--- src/rtl/half_splitter.sv ---
// half_splitter: narrowing serializer. Accepts one 2*HALF_W-bit word over a
// valid/ready handshake and emits it as two HALF_W-bit beats, low half first,
// over a second valid/ready handshake. Holds at most one word and can take a new
// word on the same edge that the final beat leaves, so a steady stream moves
// one halfword per cycle.
//
// Ports:
//   clk        rising-edge clock
//   rst        asynchronous, active-high reset
//   in_32      word to split
//   in_valid   in_32 is valid this cycle
//   in_ready   word is accepted this cycle (combinational on out_ready on the final beat)
//   out_16     halfword being presented (0 when out_valid is low)
//   out_valid  out_16 is valid
//   out_ready  consumer takes out_16 this cycle
//   out_hi     out_16 is the upper half
//   out_last   out_16 is the final beat of its word
//   busy       a word is held
//
// Build option:
//   HI_ZERO_SKIP_EN  when defined, a word whose upper half is zero is emitted as a
//                    single low-half beat marked out_last; when undefined every
//                    word takes exactly two beats.
module half_splitter #(
  parameter int unsigned HALF_W = 16
) (
  input  logic                  clk,
  input  logic                  rst,
  input  logic [2*HALF_W-1:0]   in_32,
  input  logic                  in_valid,
  output logic                  in_ready,
  output logic [HALF_W-1:0]     out_16,
  output logic                  out_valid,
  input  logic                  out_ready,
  output logic                  out_hi,
  output logic                  out_last,
  output logic                  busy
);

  typedef enum logic [1:0] {
    StIdle,
    StLo,
    StHi
  } state_e;

  state_e                state_q, state_d;
  logic [2*HALF_W-1:0]   word_q, word_d;
  logic [HALF_W-1:0]     out_16_q, out_16_d;
  logic                  out_valid_q, out_valid_d;
  logic                  out_hi_q, out_hi_d;
  logic                  out_last_q, out_last_d;
  logic                  skip_d;
  logic                  accept;
  logic                  depart;

  // A new word can enter whenever the block is empty, or when the beat now on
  // the output is the word's last one and is leaving this cycle. In the default
  // build out_last_q is never set in StLo, so the StLo arm reduces to 0.
  always_comb begin
    in_ready = 1'b0;
    case (state_q)
      StIdle:  in_ready = 1'b1;
      StLo:    in_ready = out_last_q & out_ready;
      StHi:    in_ready = out_ready;
      default: in_ready = 1'b0;
    endcase
  end

  assign accept = in_valid & in_ready;
  assign depart = out_valid_q & out_ready;

  // Next state. Acceptance wins over departure so a back-to-back word never
  // inserts a bubble.
  always_comb begin
    state_d = state_q;
    word_d  = word_q;
    if (accept) begin
      word_d  = in_32;
      state_d = StLo;
    end else if (depart) begin
      state_d = out_last_q ? StIdle : StHi;
    end
  end

`ifdef HI_ZERO_SKIP_EN
  assign skip_d = (word_d[2*HALF_W-1:HALF_W] == '0);
`else
  assign skip_d = 1'b0;
`endif

  // Output decode from the next state so the presented beat is registered and
  // stays stable while the consumer stalls.
  always_comb begin
    out_valid_d = 1'b0;
    out_16_d    = '0;
    out_hi_d    = 1'b0;
    out_last_d  = 1'b0;
    case (state_d)
      StLo: begin
        out_valid_d = 1'b1;
        out_16_d    = word_d[HALF_W-1:0];
        out_last_d  = skip_d;
      end
      StHi: begin
        out_valid_d = 1'b1;
        out_16_d    = word_d[2*HALF_W-1:HALF_W];
        out_hi_d    = 1'b1;
        out_last_d  = 1'b1;
      end
      default: begin
        out_valid_d = 1'b0;
      end
    endcase
  end

  always_ff @(posedge clk or posedge rst) begin
    if (rst) begin
      state_q     <= StIdle;
      word_q      <= '0;
      out_16_q    <= '0;
      out_valid_q <= 1'b0;
      out_hi_q    <= 1'b0;
      out_last_q  <= 1'b0;
    end else begin
      state_q     <= state_d;
      word_q      <= word_d;
      out_16_q    <= out_16_d;
      out_valid_q <= out_valid_d;
      out_hi_q    <= out_hi_d;
      out_last_q  <= out_last_d;
    end
  end

  assign out_16    = out_16_q;
  assign out_valid = out_valid_q;
  assign out_hi    = out_hi_q;
  assign out_last  = out_last_q;
  assign busy      = (state_q != StIdle);

endmodule

--- config.mk ---
export PLATFORM = asap7
export DESIGN_NAME = half_splitter
export DESIGN_NICKNAME = d
export VERILOG_FILES = /design/src/rtl/half_splitter.sv
export SDC_FILE = /design/constraint.sdc
export NUM_CORES = 1
export LEC_CHECK = 0
export ABC_AREA = 1
export BUFFER_PORTS_ARGS = -buffer_cell BUFx3_ASAP7_75t_R
export CAP_MARGIN = 15
export CORE_ASPECT_RATIO = 2
export CORE_UTILIZATION = 57
export CORNER = BC
export CTS_CLUSTER_SIZE = 8
export DETAILED_ROUTE_END_ITERATION = 8
export GPL_TIMING_DRIVEN = 0
export HOLD_SLACK_MARGIN = 3.0
export PLACE_DENSITY = 0.88
export RECOVER_POWER = 100
export SYNTH_ARGS = -nofsm -noshare
export SYNTH_HDL_FRONTEND = slang
export SYNTH_SLANG_ARGS = --single-unit
--- constraint.sdc ---
# times in ps, capacitances in fF
create_clock -name clk -period 259 [get_ports clk]
set_input_delay 51.8 -clock clk [delete_from_list [all_inputs] [get_ports clk]]
set_output_delay 51.8 -clock clk [all_outputs]
set_load 0.5 [all_outputs]
==> results of run 1 <==
-- flip-flops by register name (all words and copies together), names as in the netlist --
name / cells
out_last: 1
out_16: 16
word_q: 32
state_q: 2
out_valid: 1
-- power breakdown --
group	internal [mW]	total, mW	switching, mW
clock	0.0688	0.164	0.0956
combinational	0.345	0.884	0.539
sequential	0.481	0.539	0.0575
total	0.895	1.59	0.692
-- cell families after synthesis --
family                 share of synthesized area (%)
other                                          0.107
flip-flops                                      48.0
buffers and inverters                           7.92
AND/OR/NAND/NOR                                 29.8
AO/OA/AOI/OAI                                   14.1
-- per-layer routing --
layer	up-vias	part of all wire (%)	track usage, %
M1	1053	-	-
M2	1436	31	16.0
M3	153	55	18.8
M4	27	9.2	2.31
M5	0	4.1	3.20
M6	0	0	0
M7	-	0	0
-- area by class of cell --
class	count	area, um2
fillers	330	18.5
well taps	88	2.57
flip-flops and latches	52	19.7
repair buffers	65	5.35
plain buffers	16	1.39
inverters	40	1.81
clock buffers	6	0.685
multi-input cells	162	18.1
clock inverters	2	0.175
tie cells	52	2.27
-- placed cells by master, fill, tap and decap left out --
cell,netlist,routed
TIEHIx1,1,52
BUFx8,0,1
NAND2x1,35,35
DFFASRHQNx1,52,52
AOI21x1,2,2
INVx2,4,4
NAND2x2,19,19
AO21x1,17,17
BUFx2,11,36
NOR2x2,2,3
BUFx3,3,44
NAND3x1,18,18
BUFx12f,1,1
BUFx4,0,5
INVx4,0,2
OAI21x1,35,35
AND4x1,16,16
INVx1,36,36
NOR2x1,18,17
-- path summary, 6_finish.rpt --
kind | startpoint | endpoint | slack [ps] | depth (start not counted)
hold reg to reg | word_q[20] | word_q[20] | 45 | 3
hold / removal | in_32[4] | word_q[4] | 19 | 2
max in group asynchronous | rst | word_q[13] | 167 | 3
setup / recovery | state_q[0] | in_ready | 14 | 4
min in group asynchronous | rst | word_q[29] | 23 | 2
setup reg to reg | state_q[0] | out_16[12] | 15 | 8
-- what timing repair did --
item | CTS | global route
setup buffers | 0 | 8
cloned | 0 | 0
endpoints found under the setup margin | 1 | 1
pin swaps | 0 | 1
gates resized for setup | 1 | 0
-- worst max-delay path, delay by kind of cell (launching register included) --
kind | cells | cell delay (ps)
simple gates | 1 | 18
buf+inv | 2 | 46
compound gates | 1 | 23
flops | 1 | 59
==> reports/metrics.csv, run 1 <==
stage;metric;value;unit
min_path;hold crit path type;in -> reg;
logic_synthesis;ys async rst share;100;%
sta;period utilisation layout;94.6;%
flow_run;max_cap viols;0;
sta;RSZ-0062 raised after global routing;no;
layout;Nets;430;
pwr;maximum vdd drop;6540;uV
die;Initial Util;58.1;%
placed_design;placed cell areas;51.1;um2
grt;first-pass GRT wire length;1.20;mm
logic_synthesis;register area share after synthesis;48.0;%
layout;number of diodes;0;
grt;largest net degree at the start of global routing;22;
clocking;clk root buf;BUFx4;
route;WL/cell;1.46;um
outcome;outcome;finished clean;
route;M4 WL post-DR;65;um
grt;gr ovfl total;0;
sta;final hold vios;0;
worst_setup_path;Worst path max stage delay;59;ps
clocking;Hold Buf Count CTS;0;
logic_synthesis;register bit total from synthesis;52;
worst_setup_path;Most common cell on crit path;BUFx3;
logic_synthesis;Synth Flop Type;DFFASRHQNx1;
worst_setup_path;Critical Path Fanout Max;10;
route;vias per inst;5.53;
route;1st-iter DRT viols;38;
route;residual DRC count;0;
sta;final setup fails;0;
sta;skew final;2.78;ps
clocking;CTS tree;built;
sta;Max Fclk;4080;MHz
sta;Worst Tran Pin Value;83.9;ps
route;DR pass1 iterations;2;
layout;synth-to-layout area growth;26.8;%
die;Placement Rows;44;
die;Die ar.;112;um2
logic_synthesis;synthesized area per cell;0.151;um2
logic_synthesis;most instantiated cells after synthesis;DFFASRHQNx1 (52), INVx1 (36), NAND2x1 (35), OAI21x1 (35), NAND2x2 (19);
route;antenna violation net count after detailed routing;0;
pwr;P_leak;24.1;nW
placed_design;IO buf count;55;
logic_synthesis;Synth area leaders;DFFASRHQNx1 (48%), OAI21x1 (10%), NAND2x1 (7.5%);
clocking;clk slew on worst S/H paths;21;ps
logic_synthesis;mapped cell area;41.0;um2
worst_setup_path;CP Data Required Time;207;ps
placed_design;worst slack at placement;20.0;ps
sta;Setup Total Neg Slack;0;ps
worst_setup_path;CP endpoint kind;output port;
die;area of the core;70.6;um2
worst_setup_path;CP max-delay cell;DFFASRHQNx1;
clocking;CTS sink cnt;52;
grt;number of global-route vias before repair;2698;
layout;share of cells above drive strength 1;29.1;%
placed_design;Placed Cells;467;
layout;fin cells;483;
clocking;CTS Buf Count;5;
route;Routed M2 length;221;um
worst_setup_path;CP arrival;193;ps
pwr;power per cell area;30500;nW/um2
sta;Final Max Slew Viols;0;
die;Ports;57;
layout;Final Util;73.7;%
route;total number of vias;2669;
sta;min Tclk post-route;245;ps
logic_synthesis;Post-Synthesis Cells;271;
logic_synthesis;Synth cell types;17;
clocking;Max clock buf depth;2;
worst_setup_path;CP Cell Sequence;AOI21x1, NOR2x2, BUFx3, BUFx3;
sta;hold slack;18.5;ps
sta;relative slew slack;73.8;%
layout;design area;52.0;um2
logic_synthesis;count leader, synth;DFFASRHQNx1;
die;Die Wd;8.00;um
sta;fin worst setup slack;13.9;ps
die;Die Y;14.0;um
worst_setup_path;element type at the critical path start;flip-flop;
clocking;H-tree depth;2;
worst_setup_path;WS Path Type;reg -> out;
grt;Total GRT Usage;8.31;%
placed_design;Post-DP HPWL;593;um
placed_design;Final Wtd Congestion;0.500;
route;Post-Route WL;707;um
clocking;Worst-Skew Late Latency;44;ps
pwr;total power;1.59;mW
route;Routed M3 length;391;um
logic_synthesis;yosys warns;1;
logic_synthesis;Yosys top cell by area;DFFASRHQNx1;
logic_synthesis;area share of the largest cell type after synthesis;48.0;%
(Power assumes the default switching activity.)
==> inputs of run 2 (changes only) <==
- SETUP_SLACK_MARGIN: not set -> 50.0
- SKIP_LAST_GASP: not set -> 1
==> run 2 against run 1 <==
Net effect:
- worst setup slack better by 17 ps
- critical path depth grew 5
- register-to-register slack better by 15 ps
- total power increased by 4.4%
- non-clock buffer count is 8 higher
- fmax up 7.3%
- global-route usage grew 0.23 points
- sequential share of layout area decreased by 0.86 points
- cell area is 2.3% higher
- largest power group unchanged
- highest routed layer unchanged
==> reports/metrics.csv, run 2 (synthesized netlist as in run 1, its figures left out) <==
stage;metric;value;unit
min_path;hold path start;in_32[11];
pwr;sequential share of power;32.7;%
sta;Final Max Slew Viols;0;
worst_setup_path;Critical Path Fanout Max;5;
layout;Largest register FFs;32;
pwr;power per cell area;31100;nW/um2
worst_setup_path;R2R Setup Slk;31;ps
worst_setup_path;FF-to-FF Start;state_q[1];
clocking;clk root buf;BUFx4;
layout;Nets;438;
pwr;maximum vdd drop;7670;uV
flow_run;max_cap viols;0;
outcome;outcome;finished clean;
layout;synth-to-layout area growth;29.8;%
sta;final setup fails;0;
pwr;switch share;43.3;%
route;Post-Route WL;738;um
grt;largest net degree at the start of global routing;22;
route;vias per inst;5.64;
min_path;Hold EP;word_q[11];
worst_setup_path;CP endpoint kind;flip-flop;
sta;RSZ-0062 raised after global routing;yes;
grt;Total GRT Usage;8.54;%
die;area of the core;70.6;um2
placed_design;IO buf count;55;
sta;final hold vios;0;
sta;period utilisation layout;88.2;%
route;DR pass1 iterations;4;
pwr;Power Internal;0.939;mW
route;residual DRC count;0;
worst_setup_path;element type at the critical path start;flip-flop;
worst_setup_path;CP Data Required Time;290;ps
clocking;CTS Buf Count;5;
sta;Worst Tran Pin Value;78.9;ps
route;WL/cell;1.50;um
route;total number of vias;2768;
sta;skew final;3.35;ps
layout;Final Util;75.5;%
sta;Max Fclk;4380;MHz
die;Die Y;14.0;um
pwr;combinational power share;56.8;%
clocking;Max clock buf depth;2;
min_path;hold path cells;2;
clocking;CTS sink cnt;52;
pwr;P_leak;25.2;nW
sta;relative slew slack;75.4;%
min_path;hold crit path type;in -> reg;
sta;Setup Total Neg Slack;0;ps
worst_setup_path;worst r2r dst;out_16[7];
worst_setup_path;Reg2Reg Depth;9;
die;Initial Util;58.1;%
route;antenna violation net count after detailed routing;0;
grt;number of global-route vias before repair;2722;
die;Die ar.;112;um2
worst_setup_path;CP Launch Point;state_q[1];
route;1st-iter DRT viols;37;
grt;first-pass GRT wire length;1.25;mm
sta;min Tclk post-route;228;ps
die;Placement Rows;44;
placed_design;Post-DP HPWL;579;um
layout;share of cells above drive strength 1;31.8;%
layout;commonest non-fill, non-tap cells in the layout;DFFASRHQNx1 (52), TIEHIx1 (52), BUFx3 (44), BUFx2 (40), INVx1 (36);
die;Ports;57;
worst_setup_path;WS Path Type;reg -> reg;
clocking;H-tree depth;2;
layout;Biggest register;word_q;
worst_setup_path;CP arrival;259;ps
layout;number of diodes;0;
pwr;Switch Pwr;0.718;mW
placed_design;Final Wtd Congestion;0.506;
clocking;CTS tree;built;
clocking;clk slew on worst S/H paths;23;ps
die;Die Wd;8.00;um
clocking;Worst-Skew Late Latency;44;ps
pwr;Clk pwr share;10.5;%
grt;gr ovfl total;0;
## run 2: power groups by stage
stage               Clock, mW  Combinational, mW  Sequential, mW
floorplan                   0              0.718           0.544
global placement            0              0.855           0.547
detailed placement          0              0.874           0.549
CTS                     0.176              0.945           0.537
global route            0.184              0.984           0.548
finish                  0.174              0.941           0.542
## run 2: per-layer routing
metal	up-vias	routed length (um)	track usage (%)
M2	1486	237	17.0
M5	0	24	3.05
M3	185	402	19.0
M7	-	0	0
M6	0	0	0
M1	1069	-	-
M4	28	74	2.42
## run 2: how the worst max path moves through the flow
stage / endpoint / slack, ps / cells past startpoint
after floorplan: out_16[10] / 50 / 8
after global placement: out_16[10] / 30 / 9
after detailed placement: out_16[7] / 27 / 9
after CTS: in_ready / 40 / 4
after global routing: out_16[7] / 25 / 9
final: out_16[7] / 31 / 9
## run 2: layout make-up
type / count / area [um2]
timing repair buffer: 73 / 6.07
tap: 88 / 2.57
buffer: 16 / 1.52
fill: 336 / 17.3
tie: 52 / 2.27
clock buffer: 6 / 0.744
inverter: 40 / 1.84
multi-input combinational: 162 / 18.4
sequential: 52 / 19.7
clock inverter: 2 / 0.160
## run 2: through the flow
step	std cells	power, mW	cell area, um2	setup WS, ps	hold slack [ps]
final	491	1.66	53.2	30.6	17.0
after global routing	491	1.71	53.2	25.0	15.8
after CTS	487	1.66	53.5	40.0	17.5
after detailed placement	467	1.42	51.3	26.7	44.9
after global placement	465	1.40	50.8	30.0	44.6
after floorplan	322	1.26	43.4	49.6	43.7
## run 2: critical path, stage by stage (launching register included)
cell         delay, ps
DFFASRHQNx1         58
AOI21x1             19
BUFx2               20
INVx4                8
NAND2x2             14
NOR2x1              18
BUFx2               32
NOR2x1              17
OAI21x1             13
NAND2x2             11
## run 2: timing repair
| item | 4_1_cts | 5_1_grt |
|---|---|---|
| cloned | 0 | 1 |
| resized for setup | 6 | 19 |
| setup endpoints to repair | 42 | 16 |
| hold buffers | 0 | 0 |
| pin swaps | 4 | 9 |
| setup buffers | 12 | 3 |
==> inputs of run 3 (changes only) <==
--- a/constraint.sdc
+++ b/constraint.sdc
@@ -4,2 +4,2 @@
 set_output_delay 51.8 -clock clk [all_outputs]
-set_load 0.5 [all_outputs]
+set_load 2 [all_outputs]
==> run 3 against run 2 <==
Net effect:
- critical path depth decreased by 1
- global-route usage is the same
- register-to-register slack worse by 3 ps
- combinational power increased by 3.5%
- clock power is essentially flat
- hold slack better by 0.069 ps
- largest power group unchanged
- clock-buffer cell count unchanged
==> reports/metrics.csv, run 3 (synthesized netlist as in run 1, its figures left out) <==
stage;metric;value;unit
worst_setup_path;R2R Setup Slk;28;ps
placed_design;placed cell areas;51.3;um2
route;WL/cell;1.53;um
layout;number of diodes;0;
die;Die Y;14.0;um
sta;final hold vios;0;
worst_setup_path;CP max-delay cell;DFFASRHQNx1;
layout;synth-to-layout area growth;30.1;%
sta;Setup Total Neg Slack;0;ps
grt;gr ovfl total;0;
sta;relative slew slack;75.3;%
route;Post-Route WL;752;um
route;1st-iter DRT viols;38;
die;Initial Util;58.1;%
pwr;power per cell area;31600;nW/um2
route;residual DRC count;0;
clocking;clk slew on worst S/H paths;23;ps
die;Die ar.;112;um2
layout;design area;53.4;um2
route;Routed M2 length;241;um
die;Die Wd;8.00;um
clocking;Max clock buf depth;2;
placed_design;Post-DP HPWL;579;um
sta;hold slack;17.1;ps
route;total number of vias;2770;
pwr;P_leak;25.4;nW
sta;min Tclk post-route;231;ps
worst_setup_path;CP endpoint kind;flip-flop;
worst_setup_path;element type at the critical path start;flip-flop;
worst_setup_path;CP Cell Sequence;AOI21x1, BUFx2, INVx4, NAND2x1, NOR2x1, BUFx2, BUFx2, AO21x1;
layout;Largest register FFs;32;
worst_setup_path;CP Data Required Time;291;ps
sta;period utilisation layout;89.2;%
sta;RSZ-0062 raised after global routing;yes;
grt;number of global-route vias before repair;2722;
route;M4 WL post-DR;72;um
clocking;CTS Buf Count;5;
worst_setup_path;Critical Path Fanout Max;10;
route;Routed M3 length;412;um
grt;first-pass GRT wire length;1.25;mm
layout;Nets;439;
worst_setup_path;WS Path Type;reg -> reg;
route;vias per inst;5.63;
worst_setup_path;crit path buf inv count;4;
min_path;hold crit path type;in -> reg;
worst_setup_path;CP top delay family;buffers and inverters;
outcome;outcome;finished clean;
clocking;H-tree depth;2;
pwr;maximum vdd drop;7730;uV
worst_setup_path;CP arrival;263;ps
layout;area of the multi-input gates;18.2;um2
sta;Worst Tran Pin Value;79.0;ps
die;area of the core;70.6;um2
placed_design;IO buf count;55;
grt;largest net degree at the start of global routing;22;
layout;commonest non-fill, non-tap cells in the layout;DFFASRHQNx1 (52), TIEHIx1 (52), BUFx3 (44), BUFx2 (38);
sta;Max Fclk;4330;MHz
worst_setup_path;Worst path max stage delay;57;ps
worst_setup_path;Most common cell on crit path;BUFx2;
clocking;CTS tree;built;
sta;skew final;3.29;ps
placed_design;Final Wtd Congestion;0.506;
die;Ports;57;
clocking;Worst-Skew Late Latency;45;ps
layout;Biggest register;word_q;
sta;Final Max Slew Viols;0;
route;DR pass1 iterations;4;
layout;flip-flop and latch area;19.7;um2
layout;share of cells above drive strength 1;31.2;%
clocking;Hold Buf Count CTS;0;
flow_run;max_cap viols;0;
grt;Total GRT Usage;8.54;%
die;Placement Rows;44;
clocking;CTS sink cnt;52;
layout;# fillers;333;
clocking;clk root buf;BUFx4;
sta;final setup fails;0;
route;antenna violation net count after detailed routing;0;
-- run 3: worst paths after layout --
check,cells past startpoint,endpoint,startpoint
worst max-delay path,8,word_q[7],state_q[1]
worst min-delay path,2,word_q[11],in_32[11]
worst max register to register,8,word_q[7],state_q[1]
worst min register to register,3,word_q[18],word_q[18]
max in group asynchronous,3,out_16[3],rst
min in group asynchronous,2,out_16[13],rst
-- run 3: report_power, final --
group	switching [mW]	total, mW	leakage [nW]	internal (mW)
Combinational	0.586	0.974	18.9	0.388
Clock	0.0965	0.174	0.723	0.0773
Sequential	0.0593	0.540	5.85	0.481
-- run 3: metal layers --
layer | track usage, % | part of all wire [%]
M7 | 0 | 0
M6 | 0 | 0
M5 | 3.05 | 3.3
M4 | 2.42 | 9.6
M3 | 19.0 | 55
M2 | 17.0 | 32
-- run 3: what timing repair did --
action                     in CTS  in global routing
hold endpoints to repair        0                  0
cloned                          0                  2
resized for setup               7                 25
setup endpoints to repair      42                 16
pin swaps                       4                 19
setup buffers                  12                  3
-- run 3: stage by stage --
step / std cells / setup WS (ps) / utilization [%] / total power, mW
floorplan: 322 / 49.6 / - / 1.29
finish: 492 / 27.9 / 75.7 / 1.69
global placement: 465 / 30.0 / 71.9 / 1.43
CTS: 487 / 39.1 / 75.7 / 1.68
global route: 492 / 21.7 / 75.7 / 1.75
detailed placement: 467 / 26.7 / 72.7 / 1.45
-- run 3: area by class of cell --
class / instances / area share, %
tap: 88 / 4.81
tie: 52 / 4.26
timing repair buffer: 74 / 11.7
sequential: 52 / 36.9
buffer: 16 / 3.11
clock buffer: 6 / 1.39
multi-input combinational: 162 / 34.1
inverter: 40 / 3.44
clock inverter: 2 / 0.300
